<file path="src/rtl/tl_demux_d.sv">
// rtl/tl_demux_d.sv - TileLink D-channel demux with 2-entry buffer and burst route lock
package tl_pkg;
   localparam logic [2:0] ACCESS_ACK      = 3'd0;
   localparam logic [2:0] ACCESS_ACK_DATA = 3'd1;

   typedef struct packed {
      logic [2:0]  opcode;
      logic [7:0]  size;
      logic [7:0]  source;
      logic [31:0] data;
   } d_beat_t;
endpackage

module tl_demux_d #(
   parameter int  MASTER_NUM = 2,
   parameter type DATA_T     = tl_pkg::d_beat_t,
   parameter int  SRC_LSB    = 0,
   parameter int  IDX_W      = $clog2(MASTER_NUM)
) (
   input  logic         clk_i,
   input  logic         rst_i,
   tl_demux_d_if.slave  bus
);
   typedef enum logic [1:0] {
      ST_IDLE  = 2'd0,
      ST_BURST = 2'd1
   } state_e;

   state_e                 state_q, state_d;
   logic [9:0]             beat_cnt_q, beat_cnt_d;
   logic [IDX_W-1:0]       lock_idx_q, lock_idx_d;
   logic [1:0]             fill_q, fill_d;
   logic                   wr_ptr_q, rd_ptr_q;
   DATA_T                  mem_q [2];

   DATA_T                  head;
   logic                   empty, push, pop, legal;
   logic [IDX_W-1:0]       idx;
   logic [MASTER_NUM-1:0]  sel_valid;

   assign head  = mem_q[rd_ptr_q];
   assign empty = (fill_q == 2'd0);
   assign push  = bus.inp_valid_i && (fill_q != 2'd2);
   assign idx   = (state_q == ST_BURST) ? lock_idx_q : head.source[SRC_LSB +: IDX_W];
   assign legal = 32'(idx) < 32'(MASTER_NUM);

   // An out-of-range head is sunk without waiting on any ready.
   always_comb begin
      for (int p = 0; p < MASTER_NUM; p++) begin
         sel_valid[p] = !empty && legal && (32'(idx) == 32'(p));
      end
      pop    = !empty && (!legal || |(sel_valid & bus.oup_ready_i));
      fill_d = fill_q + {1'b0, push} - {1'b0, pop};
   end

   always_ff @(posedge clk_i or negedge rst_i) begin
      if (!rst_i) begin
         state_q    <= ST_IDLE;
         beat_cnt_q <= '0;
         lock_idx_q <= '0;
         fill_q     <= 2'd0;
         wr_ptr_q   <= 1'b0;
         rd_ptr_q   <= 1'b0;
      end else begin
         state_q    <= state_d;
         beat_cnt_q <= beat_cnt_d;
         lock_idx_q <= lock_idx_d;
         fill_q     <= fill_d;
         if (push) wr_ptr_q <= ~wr_ptr_q;
         if (pop)  rd_ptr_q <= ~rd_ptr_q;
      end
   end

   always_ff @(posedge clk_i) begin
      if (push) mem_q[wr_ptr_q] <= bus.inp_bits_i;
   end

   always_comb begin
      state_d    = state_q;
      beat_cnt_d = beat_cnt_q;
      lock_idx_d = lock_idx_q;
      case (state_q)
         ST_IDLE: begin
            // The lock also captures an illegal index so the whole burst is sunk.
            if (pop && head.opcode == tl_pkg::ACCESS_ACK_DATA && head.size != '0) begin
               state_d    = ST_BURST;
               beat_cnt_d = 10'(head.size);
               lock_idx_d = idx;
            end
         end
         ST_BURST: begin
            if (pop) begin
               beat_cnt_d = beat_cnt_q - 10'd1;
               if (beat_cnt_q == 10'd1) state_d = ST_IDLE;
            end
         end
         default: state_d = ST_IDLE;
      endcase
   end

   always_comb begin
      bus.inp_ready_o = (fill_q != 2'd2);
      bus.oup_valid_o = sel_valid;
      bus.route_err_o = !empty && !legal && (state_q == ST_IDLE);
      for (int p = 0; p < MASTER_NUM; p++) begin
         bus.oup_bits_o[p] = head;
      end
   end
endmodule
</file>
<file path="src/rtl/tl_demux_d_if.sv">
// rtl/tl_demux_d_if.sv - D-channel demux bus: one upstream stream, MASTER_NUM downstream ports
interface tl_demux_d_if #(
   parameter int  MASTER_NUM = 2,
   parameter type DATA_T     = logic [0:0]
) ();
   DATA_T                   inp_bits_i;
   logic                    inp_valid_i;
   logic                    inp_ready_o;
   DATA_T [MASTER_NUM-1:0]  oup_bits_o;
   logic  [MASTER_NUM-1:0]  oup_valid_o;
   logic  [MASTER_NUM-1:0]  oup_ready_i;
   logic                    route_err_o;

   modport master (
      output inp_bits_i, inp_valid_i, oup_ready_i,
      input  inp_ready_o, oup_bits_o, oup_valid_o, route_err_o
   );

   modport slave (
      input  inp_bits_i, inp_valid_i, oup_ready_i,
      output inp_ready_o, oup_bits_o, oup_valid_o, route_err_o
   );
endinterface

</file>
<file path="src/flat_wrapper.sv">
// flat-port wrapper written by rule: the top's interface ports become plain ports
module tl_demux_d_flat 
#(
   parameter int  MASTER_NUM = 2,
   parameter type DATA_T     = tl_pkg::d_beat_t,
   parameter int  SRC_LSB    = 0,
   parameter int  IDX_W      = $clog2(MASTER_NUM)
)
  (clk_i, rst_i, bus_inp_bits_i, bus_inp_valid_i, bus_oup_ready_i, bus_inp_ready_o, bus_oup_bits_o, bus_oup_valid_o, bus_route_err_o);
  tl_demux_d_if #(.MASTER_NUM(MASTER_NUM), .DATA_T(DATA_T)) bus_i ();
  input  logic clk_i;
  input  logic rst_i;
  input wire logic [$bits(bus_i.inp_bits_i)-1:0] bus_inp_bits_i;
  input wire logic [$bits(bus_i.inp_valid_i)-1:0] bus_inp_valid_i;
  input wire logic [$bits(bus_i.oup_ready_i)-1:0] bus_oup_ready_i;
  output wire logic [$bits(bus_i.inp_ready_o)-1:0] bus_inp_ready_o;
  output wire logic [$bits(bus_i.oup_bits_o)-1:0] bus_oup_bits_o;
  output wire logic [$bits(bus_i.oup_valid_o)-1:0] bus_oup_valid_o;
  output wire logic [$bits(bus_i.route_err_o)-1:0] bus_route_err_o;
  assign bus_i.inp_bits_i = bus_inp_bits_i;
  assign bus_i.inp_valid_i = bus_inp_valid_i;
  assign bus_i.oup_ready_i = bus_oup_ready_i;
  assign bus_inp_ready_o = bus_i.inp_ready_o;
  assign bus_oup_bits_o = bus_i.oup_bits_o;
  assign bus_oup_valid_o = bus_i.oup_valid_o;
  assign bus_route_err_o = bus_i.route_err_o;
  tl_demux_d #(.MASTER_NUM(MASTER_NUM), .DATA_T(DATA_T), .SRC_LSB(SRC_LSB), .IDX_W(IDX_W)) u_core (.clk_i(clk_i), .rst_i(rst_i), .bus(bus_i));
endmodule
</file>
<file path="config.mk">
export PLATFORM = ihp-sg13g2
export DESIGN_NAME = tl_demux_d_flat
export DESIGN_NICKNAME = d
export VERILOG_FILES = /design/src/rtl/tl_demux_d.sv /design/src/rtl/tl_demux_d_if.sv /design/src/flat_wrapper.sv
export SDC_FILE = /design/constraint.sdc
export NUM_CORES = 1
export LEC_CHECK = 0
export BUFFER_PORTS_ARGS = -buffer_cell sg13g2_buf_2
export CORE_AREA = 18 18 179 166
export CTS_BUF_LIST = sg13g2_buf_8
export DETAILED_ROUTE_END_ITERATION = 10
export DIE_AREA = 0 0 197 184
export PLACE_DENSITY_LB_ADDON = 0.05
export SLEW_MARGIN = 20
export SYNTH_ARGS = -nofsm -noshare
export SYNTH_HDL_FRONTEND = slang
export SYNTH_SLANG_ARGS = --single-unit
</file>
<file path="constraint.sdc">
create_clock -name clk_i -period 1.7 [get_ports clk_i]
set_input_delay 0.34 -clock clk_i [delete_from_list [all_inputs] [get_ports clk_i]]
set_output_delay 0.34 -clock clk_i [all_outputs]
set_load 0.02 [all_outputs]
</file>
Word level (Yosys, flattened, before mapping). Memories as Yosys holds them, arrays and structs flattened. Index checks and enable logic that the tools add are counted. Widths: inputs -> output; s select.

Register bits after elaboration: 17. Bits in writable memories: 102. Bits of input ports: 56. Output and inout bits: 106. Memories: 1.

Memory list: u_core.mem_q (words 2, bits a word 51, read ports 1, clocked after Yosys merged registers in 0, write ports 1, line tl_demux_d.sv:34) `DATA_T mem_q [2];`.

Add/subtract/negate cells: 3. Equality and inequality tests: 7. Mux-type cells: 10. Bitwise operators: 4. Reductions and logical operators: 15.

Operator list (count): $mux 10 (2); $pmux 10 s2 (1); $eq 10x1->1 const B (1); $sub 10x1->10 const B (1); $reduce_bool 8->1 (1); $logic_and 1x1->1 (6); $mux 2 (3); $reduce_and 3->1 (2); $logic_not 2->1 (2); $ne 2x1->1 const B (2); $ne 2x2->1 const B (2); $pmux 2 s2 (1); $eq 3x1->1 const B (1); $mux 1 (3); $not 1->1 (3); $add 2x1->2 (1); $and 2x2->2 (1); $eq 2x1->1 const B (1); $reduce_and 2->1 (1); $reduce_bool 2->1 (1); $reduce_or 2->1 (1); $sub 2x1->2 (1); $logic_not 1->1 (1).

Longest topological paths before layout. Gate-level depths: netlist of the first run.

Word-level depth: 11. Depth in mapped cells: 8. Gate-level depth less buffers: 6.

Worst setup path after synthesis of the first run. Ideal clock, no wire load.

Path kind: register to output. Start point: register u_core.rd_ptr_q. End point: output bus_oup_bits_o[100]. Arrival time: 1.061 ns. Slack: 0.299 ns. Stages on the path, launching flop included: 6. Path buffers: 4. Path through: dfrbpq_1 -> buf_8 -> buf_1 -> buf_1 -> mux2_1 -> buf_1.

Longest elaborated chain between the ends: 1.

RTL lines: from (decl) (line tl_demux_d.sv:33) `logic wr_ptr_q, rd_ptr_q;`; from (signal assigned) (line tl_demux_d.sv:70) `if (pop) rd_ptr_q <= ~rd_ptr_q;`; $mem_v2 2x51; to (decl) (line flat_wrapper.sv:17) `output wire logic [$bits(bus_i.oup_bits_o)-1:0] bus_oup_bits_o;`.

Every way passes these cells.

Final worst setup path of the first run.
Start point: register u_core.rd_ptr_q. End point: output bus_oup_bits_o[26].

Same word-level chain as after synthesis.

==> metrics, run 1 <==
result of the run=complete, but fails checks; failing checks=fanout limit; largest net degree at the start of global routing=17; endpoints failing hold=0; worst relative slew slack=85.94%; f_max=630.1 MHz; root buf cell=sg13g2_buf_8; buffers added on ports=160; Core Region=23030 µm²; Worst Path Max Fanout=8; Leak Pwr=693.0 nW; Hold WS=0.2287 ns; clock buffer depth=3; GRT Util Overall=7.427%; max-capacitance violation count=0; register bit count reported by yosys=118; clock latency on the worst-skew pair=0.30 ns; commonest non-fill, non-tap cells in the layout=sg13g2_buf_2 (169), sg13g2_mux2_1 (153), sg13g2_dfrbpq_1 (117), sg13g2_tiehi (102), sg13g2_buf_8 (49); cell family with most CP delay=buffers and inverters; delay of the slowest cell on the worst path=0.21 ns; Cell Area, Synth=10340 µm²; total congestion overflow=0; CTS sink cnt=118; violation count after the first detailed-route iteration=117; pins over their fanout limit=1; die height=184 µm; clock buffers created by TritonCTS=49; GR Layer Usage Metal2=16.75%; mean area per synthesized cell=21.86 µm²; 1st-pass router iterations=4; GRT Max-Usage Layer=Metal2; Place WS=0.1833 ns; worst r2r src=u_core.rd_ptr_q$_DFFE_PN0P_; wirelength, routed=19.96 mm; fin crit share=93.36%; worst path bufs/invs=4; shortest period the worst path allows=1.587 ns; synthesis warning total=1; H-tree level count=5; Initial Utilization=44.90%; critical path class=flop to output pin; startpoint type of the worst setup path=flop; routed vias/inst=5.258; HPWL Detailed=15.49 mm; # diodes=0; number of top-level design ports=162; Area growth, synth to finish=30.04%; grt Metal3 use=13.30%; number of distinct library cell variants in the gate-level netlist after synthesis=30; global-route wire length before repair=30.36 mm; Max Transition Viols Final=0; antenna violations before repair=0; slew of the pin with the lowest slew margin=0.3526 ns; dominant synthesized flop cell=sg13g2_dfrbpq_1; Final Util=58.39%; DR WL/cell=26.50 µm; unrepaired setup endpoints after global routing=no; Global Route Metal4 Usage=0%; Tapcells=0; post-layout worst setup margin=0.1129 ns; number of gates on the worst path with buffers counted=5; instance count of the mapped netlist=473; path type of the worst min-delay path=primary input to asynchronous set/reset pin; PD cells=1120 nW/µm²; CTS clock-pin slew for the worst setup and hold paths=0.02 ns; setup TNS=0 ns; cell repeated most along the worst path=sg13g2_buf_2; Routability Congestion=0.5529; overall power of the completed layout=15.05 mW; data required time of the worst path=1.36 ns; CTS Hold Bufs=0; CTS tree=built; Worst Setup End Kind=output pin; count of standard-cell rows=38; register area share after synthesis=55.91%; # setup viols final=0; ratio of cells with drive above 1 in the final layout=29.88%; count of nets left with antenna violations after detail routing=0; Worst Clk Skew=0.005573 ns; die boundary width=197 µm; CP max-delay cell=sg13g2_dfrbpq_2; Crit Reg-Reg Endpoint=u_core.beat_cnt_q[6]$_DFFE_PN0P_; data arrival time of the worst path=1.25 ns; maximum ir drop on the vdd rail=0.01070 V; count of nets after finishing=801; commonest non-fill, non-tap cell in the layout=sg13g2_buf_2; worst reg2reg setup slack=0.23 ns; number of remaining DRC errors=0; area of the die=36250 µm²; vias after detailed routing=3959; number of global-route vias before repair=4464; Critical Path, Cell by Cell=buf_4, buf_2, buf_2, mux2_1, buf_2; depth of the most critical reg-to-reg path=8
## cells by family after synthesis
| family | Yosys count | synth area share [%] |
|---|---|---|
| multiplexers | 154 | 27.04 |
| flip-flops | 118 | 55.91 |
| buffers and inverters | 87 | 6.352 |
| AND/OR/NAND/NOR | 78 | 7.036 |
| AO/OA/AOI/OAI | 30 | 2.963 |
| XOR/XNOR | 4 | 0.5615 |
| other | 2 | 0.1404 |
## cell usage after synthesis, types with 7 or more instances
library cell / count / area, µm²
sg13g2_mux2_1: 153 / 2776
sg13g2_buf_1: 75 / 544.3
sg13g2_nor2b_1: 7 / 63.50
sg13g2_nand2_1: 12 / 87.09
sg13g2_inv_1: 7 / 38.10
sg13g2_nor4_1: 9 / 97.98
sg13g2_dfrbpq_1: 118 / 5781
sg13g2_nor2_1: 11 / 79.83
sg13g2_o21ai_1: 13 / 117.9
sg13g2_nand3_1: 11 / 99.79
## repair_timing
action / in CTS / in global routing
setup endpoints to repair: 69 / 68
resized for setup: 5 / 3
setup buffers: 0 / 0
## worst max-delay path by stage
stage	from	to	slack, ns
floorplan	u_core.rd_ptr_q$_DFFE_PN0P_	bus_oup_bits_o[100]	0.30
global placement	u_core.rd_ptr_q$_DFFE_PN0P_	u_core.beat_cnt_q[2]$_DFFE_PN0P_	0.24
detailed placement	u_core.rd_ptr_q$_DFFE_PN0P_	bus_oup_bits_o[98]	0.18
CTS	u_core.rd_ptr_q$_DFFE_PN0P_	bus_oup_bits_o[98]	0.007
global route	u_core.rd_ptr_q$_DFFE_PN0P_	bus_oup_bits_o[77]	0.0003
finish	u_core.rd_ptr_q$_DFFE_PN0P_	bus_oup_bits_o[26]	0.11
## per-stage QoR
| step | std cells | cell area, µm² |
|---|---|---|
| after floorplan | 574 | 11070 |
| after global placement | 694 | 12210 |
| after detailed placement | 694 | 12210 |
| after CTS | 753 | 13440 |
| after global routing | 753 | 13450 |
| final | 753 | 13450 |
## power by group
| part | internal (mW) | total, mW | switching (mW) |
|---|---|---|---|
| sequential | 5.66 | 6.21 | 0.552 |
| combinational | 2.81 | 5.76 | 2.95 |
| clock | 2.12 | 3.08 | 0.963 |
## per-layer routing
metal	up-vias	routed length, µm
Metal2	1790	10170
Metal1	2158	-
Metal4	0	61
Metal5	-	0
Metal3	11	9720
## registers in the layout, summed over array words and instances, names as in the netlist
| register | cells |
|---|---|
| u_core.beat_cnt_q | 10 |
| u_core.fill_q | 2 |
| u_core.lock_idx_q | 1 |
| u_core.mem_q | 102 |
| u_core.rd_ptr_q | 1 |
| u_core.state_q | 1 |
| u_core.wr_ptr_q | 1 |
## final cells by class
type                       instances  area (µm²)
sequential                       118        5782
clock inverter                    10       54.43
multi-input combinational        266        3888
tie                              103       747.5
inverter                           7       38.10
fill                            1226        9582
timing repair buffer             200        1780
clock buffer                      49        1156
Power figures use the tool's default switching activity.
==> run 2: changes to the inputs <==
--- a/config.mk
+++ b/config.mk
@@ -6,10 +6,10 @@
 export NUM_CORES = 1
 export LEC_CHECK = 0
 export BUFFER_PORTS_ARGS = -buffer_cell sg13g2_buf_2
-export CORE_AREA = 18 18 179 166
+export CORE_AREA = 18 18 215 199
 export CTS_BUF_LIST = sg13g2_buf_8
 export DETAILED_ROUTE_END_ITERATION = 10
-export DIE_AREA = 0 0 197 184
+export DIE_AREA = 0 0 233 217
 export PLACE_DENSITY_LB_ADDON = 0.05
 export SLEW_MARGIN = 20
 export SYNTH_ARGS = -nofsm -noshare
==> metrics, run 2 (same netlist as run 1, synthesis figures left out) <==
startpoint type of the worst setup path=flop; hold path start=bus_inp_bits_i[19]; # setup viols final=0; cell repeated most along the worst path=sg13g2_buf_2; failing checks=fanout limit; setup TNS=0 ns; ratio of cells with drive above 1 in the final layout=29.40%; f_max=631.5 MHz; register ranked first by flip-flop count=u_core.mem_q; path type of the worst min-delay path=primary input to flop; die boundary width=233 µm; endpoints failing hold=0; number of global-route vias before repair=4481; Worst Setup End Kind=output pin; Worst Clk Skew=0.003440 ns; fin crit share=93.15%; 1st-pass router iterations=4; GRT Util Overall=5.697%; H-tree level count=5; violation count after the first detailed-route iteration=119; CTS clock-pin slew for the worst setup and hold paths=0.02 ns; flip-flop count of the largest register after layout=102; CP max-delay cell=sg13g2_dfrbpq_2; CP startpoint=u_core.rd_ptr_q$_DFFE_PN0P_; antenna violations before repair=0; count of nets after finishing=803; count of standard-cell rows=47; Initial Utilization=29.65%; cell family with most CP delay=buffers and inverters; clock buffers created by TritonCTS=49; Place WS=0.1720 ns; commonest non-fill, non-tap cell in the layout=sg13g2_buf_2; number of remaining DRC errors=0; CTS sink cnt=118; slew of the pin with the lowest slew margin=0.3171 ns; DR WL/cell=28.56 µm; root buf cell=sg13g2_buf_8; shortest period the worst path allows=1.584 ns; worst path bufs/invs=4; routed vias/inst=5.274; HPWL Detailed=16.59 mm; area of the die=50560 µm²; Tapcells=0; worst relative slew slack=87.35%; vias after detailed routing=3982; GR Layer Usage Metal2=13.25%; data required time of the worst path=1.36 ns; Worst Path Max Fanout=8; Area growth, synth to finish=30.16%; Routability Congestion=0.5404; worst r2r src=u_core.rd_ptr_q$_DFFE_PN0P_; Leak Pwr=1430 nW; Core Region=34880 µm²; commonest non-fill, non-tap cells in the layout=sg13g2_buf_2 (167), sg13g2_mux2_1 (153), sg13g2_dfrbpq_1 (117), sg13g2_tiehi (102), sg13g2_buf_8 (50); largest net degree at the start of global routing=17; buffers added on ports=160; count of placed standard cells in the final layout, fillers left out=755; max-capacitance violation count=0; global-route wire length before repair=32.37 mm; number of placed instances with taps included=696; grt Metal3 use=9.865%; number of top-level design ports=162; total congestion overflow=0; Global Route Metal4 Usage=0%; # diodes=0; Critical Path, Cell by Cell=buf_8, buf_2, buf_4, mux2_1, buf_2; critical path class=flop to output pin; count of nets left with antenna violations after detail routing=0; wirelength, routed=21.56 mm; clock buffer depth=3; die height=217 µm; data arrival time of the worst path=1.24 ns; delay of the slowest cell on the worst path=0.22 ns; GRT Max-Usage Layer=Metal2; Max Transition Viols Final=0; maximum ir drop on the vdd rail=0.01614 V; pins over their fanout limit=1; largest registers=u_core.mem_q (102), u_core.beat_cnt_q (10), u_core.fill_q (2); clock latency on the worst-skew pair=0.30 ns; post-layout worst setup margin=0.1164 ns; result of the run=complete, but fails checks; unrepaired setup endpoints after global routing=no; PD cells=1122 nW/µm²; CTS tree=built
## run 2: changes by cell type in the layout (fill, tap and decap cells not counted), sizes merged
cell  previous run  this run
buf            249       251
## run 2: path summary, 6_finish.rpt
| check | to | slack, ns | cells after the start |
|---|---|---|---|
| worst min register to register | u_core.wr_ptr_q$_DFFE_PN0P_ | 0.29 | 1 |
| worst max-delay path | bus_oup_bits_o[96] | 0.12 | 5 |
| min in group asynchronous | u_core.beat_cnt_q[7]$_DFFE_PN0P_ | 0.28 | 1 |
| worst max register to register | u_core.beat_cnt_q[6]$_DFFE_PN0P_ | 0.20 | 8 |
| worst min-delay path | u_core.mem_q[0][19]$_DFFE_PP_ | 0.24 | 2 |
| max in group asynchronous | u_core.state_q[0]$_DFFE_PN0P_ | 1.10 | 2 |
## run 2: cell type report
class                   count  area, µm²
clock buffers              49       1156
clock inverters            10      54.43
fillers                  2161      21420
inverters                   7      38.10
multi-input cells         266       3888
flip-flops and latches    118       5782
tie cells                 103      747.5
repair buffers            202       1793
## run 2: stage by stage
step	hold slack (ns)	cell area, µm²	power [mW]	util [%]
after floorplan	0.2711	11070	10.23	-
after global placement	0.2830	12220	12.09	35.05
after detailed placement	0.2954	12220	12.12	35.05
after CTS	0.2115	13460	15.32	38.58
after global routing	0.2058	13460	15.93	38.59
final	0.2397	13460	15.10	38.59
## run 2: metal layers
metal / routed length (µm) / up-vias / part of all wire, %
Metal1: - / 2171 / -
Metal2: 11310 / 1776 / 52
Metal3: 10090 / 35 / 47
Metal5: 0 / - / 0
Metal4: 169 / 0 / 0.78
## run 2: timing repair
action,4_1_cts,5_1_grt
hold buffers,0,0
setup buffers,0,0
setup endpoints to repair,48,29
resized for setup,5,1
hold endpoints to repair,0,0
## run 2: worst reg2reg max path, stage delays in order (launching register included)
cell and delay, ns:
sg13g2_dfrbpq_2 0.22, sg13g2_mux2_2 0.23, sg13g2_and4_1 0.12, sg13g2_nor4_2 0.14, sg13g2_buf_2 0.14, sg13g2_buf_1 0.17, sg13g2_nor2_1 0.09, sg13g2_mux2_1 0.13
sg13g2_a221oi_1 0.12
## run 2: where the power goes
part           switching (mW)  internal [mW]
Sequential              0.557           5.66
Clock                   0.978           2.12
Combinational            2.96           2.82
Total                    4.50           10.6
==> run 3: changes to the inputs <==
--- a/config.mk
+++ b/config.mk
@@ -11,6 +11,7 @@
 export DETAILED_ROUTE_END_ITERATION = 10
 export DIE_AREA = 0 0 233 217
 export PLACE_DENSITY_LB_ADDON = 0.05
+export RECOVER_POWER = 50
 export SLEW_MARGIN = 20
 export SYNTH_ARGS = -nofsm -noshare
 export SYNTH_HDL_FRONTEND = slang
==> metrics, run 3 (same netlist as run 1, synthesis figures left out) <==
number of top-level design ports=162; global-route wire length before repair=32.37 mm; slew of the pin with the lowest slew margin=0.3040 ns; post-layout worst setup margin=0.1115 ns; Leak Pwr=1430 nW; unrepaired setup endpoints after global routing=no; startpoint type of the worst setup path=flop; CP startpoint=u_core.rd_ptr_q$_DFFE_PN0P_; Critical Path Sink=bus_oup_bits_o[96]; data required time of the worst path=1.36 ns; Area growth, synth to finish=29.72%; die boundary width=233 µm; H-tree level count=5; commonest non-fill, non-tap cell in the layout=sg13g2_mux2_1; f_max=629.5 MHz; GR Layer Usage Metal2=13.25%; Max Transition Viols Final=0; result of the run=complete, but fails checks; CTS sink cnt=118; ratio of cells with drive above 1 in the final layout=26.49%; flip-flop count of the largest register after layout=102; CP max-delay cell=sg13g2_dfrbpq_2; register ranked first by flip-flop count=u_core.mem_q; CTS clock-pin slew for the worst setup and hold paths=0.02 ns; number of gates on the worst path with buffers counted=5; Final Util=38.46%; worst reg2reg setup slack=0.13 ns; path type of the worst min-delay path=primary input to flop; Initial Utilization=29.65%; Worst Path Max Fanout=8; count of standard-cell rows=47; Critical Path, Cell by Cell=buf_8, buf_2, buf_4, mux2_1, buf_2; cell repeated most along the worst path=sg13g2_buf_2; critical path class=flop to output pin; fin crit share=93.44%; delay of the slowest cell on the worst path=0.22 ns; pins over their fanout limit=1; max-capacitance violation count=0; die height=217 µm; buffers added on ports=160; clock buffer depth=3; cell family with most CP delay=buffers and inverters; failing checks=fanout limit; Global Route Metal4 Usage=0%; clock buffers created by TritonCTS=49; shortest period the worst path allows=1.589 ns; antenna violations before repair=0; worst path bufs/invs=4; area of the die=50560 µm²; DR WL/cell=28.55 µm; data arrival time of the worst path=1.25 ns; routed vias/inst=5.278; violation count after the first detailed-route iteration=110; Crit Reg-Reg Endpoint=u_core.beat_cnt_q[6]$_DFFE_PN0P_; clock latency on the worst-skew pair=0.30 ns; largest net degree at the start of global routing=17; Worst Setup End Kind=output pin; worst r2r src=u_core.rd_ptr_q$_DFFE_PN0P_; largest registers=u_core.mem_q (102), u_core.beat_cnt_q (10), u_core.fill_q (2); Post-CTS Setup Repair Bufs=0; count of nets after finishing=803; root buf cell=sg13g2_buf_8; depth of the most critical reg-to-reg path=8; number of remaining DRC errors=0; 1st-pass router iterations=4; # setup viols final=0; vias after detailed routing=3985; CTS tree=built; endpoints failing hold=0; Tapcells=0; worst relative slew slack=87.87%; maximum ir drop on the vdd rail=0.01616 V; PD cells=1121 nW/µm²; commonest non-fill, non-tap cells in the layout=sg13g2_mux2_1 (154), sg13g2_buf_2 (147), sg13g2_dfrbpq_1 (117), sg13g2_tiehi (102), sg13g2_buf_1 (53); Place WS=0.1720 ns; grt Metal3 use=9.865%; Routability Congestion=0.5404; count of nets left with antenna violations after detail routing=0; setup TNS=0 ns; # diodes=0; HPWL Detailed=16.59 mm; total congestion overflow=0; GRT Util Overall=5.697%; GRT Max-Usage Layer=Metal2; number of global-route vias before repair=4481; Core Region=34880 µm²; Worst Clk Skew=0.003646 ns; wirelength, routed=21.55 mm
run 3: area by class of cell:
class / instances / area, µm²
Multi-Input combinational cell: 266 / 3879
Clock inverter: 10 / 54.43
Timing Repair Buffer: 202 / 1756
Fill cell: 2166 / 21460
Tie cell: 103 / 747.5
Inverter: 7 / 38.10
Sequential cell: 118 / 5782
Clock buffer: 49 / 1156
run 3: power by group:
group	switching [mW]	internal (mW)
Clock	0.979	2.12
Sequential	0.556	5.66
Combinational	2.96	2.76
Total	4.49	10.5
run 3: worst min path at each step:
stage                                     start                       endpoint  depth (start not counted)
floorplan           u_core.wr_ptr_q$_DFFE_PN0P_    u_core.wr_ptr_q$_DFFE_PN0P_                          1
global placement    u_core.wr_ptr_q$_DFFE_PN0P_    u_core.wr_ptr_q$_DFFE_PN0P_                          1
detailed placement  u_core.wr_ptr_q$_DFFE_PN0P_    u_core.wr_ptr_q$_DFFE_PN0P_                          1
CTS                          bus_inp_bits_i[19]  u_core.mem_q[0][19]$_DFFE_PP_                          2
global route                 bus_inp_bits_i[22]  u_core.mem_q[0][22]$_DFFE_PP_                          2
finish                       bus_inp_bits_i[19]  u_core.mem_q[0][19]$_DFFE_PP_                          2
run 3: what timing repair did:
item / in CTS / in global routing
hold buffers: 0 / 0
endpoints found under the setup margin: 48 / 29
gates resized for setup: 5 / 1
run 3: through the flow:
stage               cells  hold WS [ns]  power, mW  instance area, µm²
floorplan             574        0.2711      10.23               11070
global placement      696        0.2830      12.09               12220
detailed placement    696        0.2954      12.12               12220
CTS                   755        0.2115      15.32               13460
global route          755        0.2058      15.86               13410
finish                755        0.2399      15.03               13410
run 3: layer usage:
metal / share of wire [%] / routed length, µm / vias to the layer above
Metal5: 0 / 0 / -
Metal2: 53 / 11340 / 1785
Metal1: - / - / 2176
Metal4: 0.58 / 125 / 0
Metal3: 47 / 10090 / 24
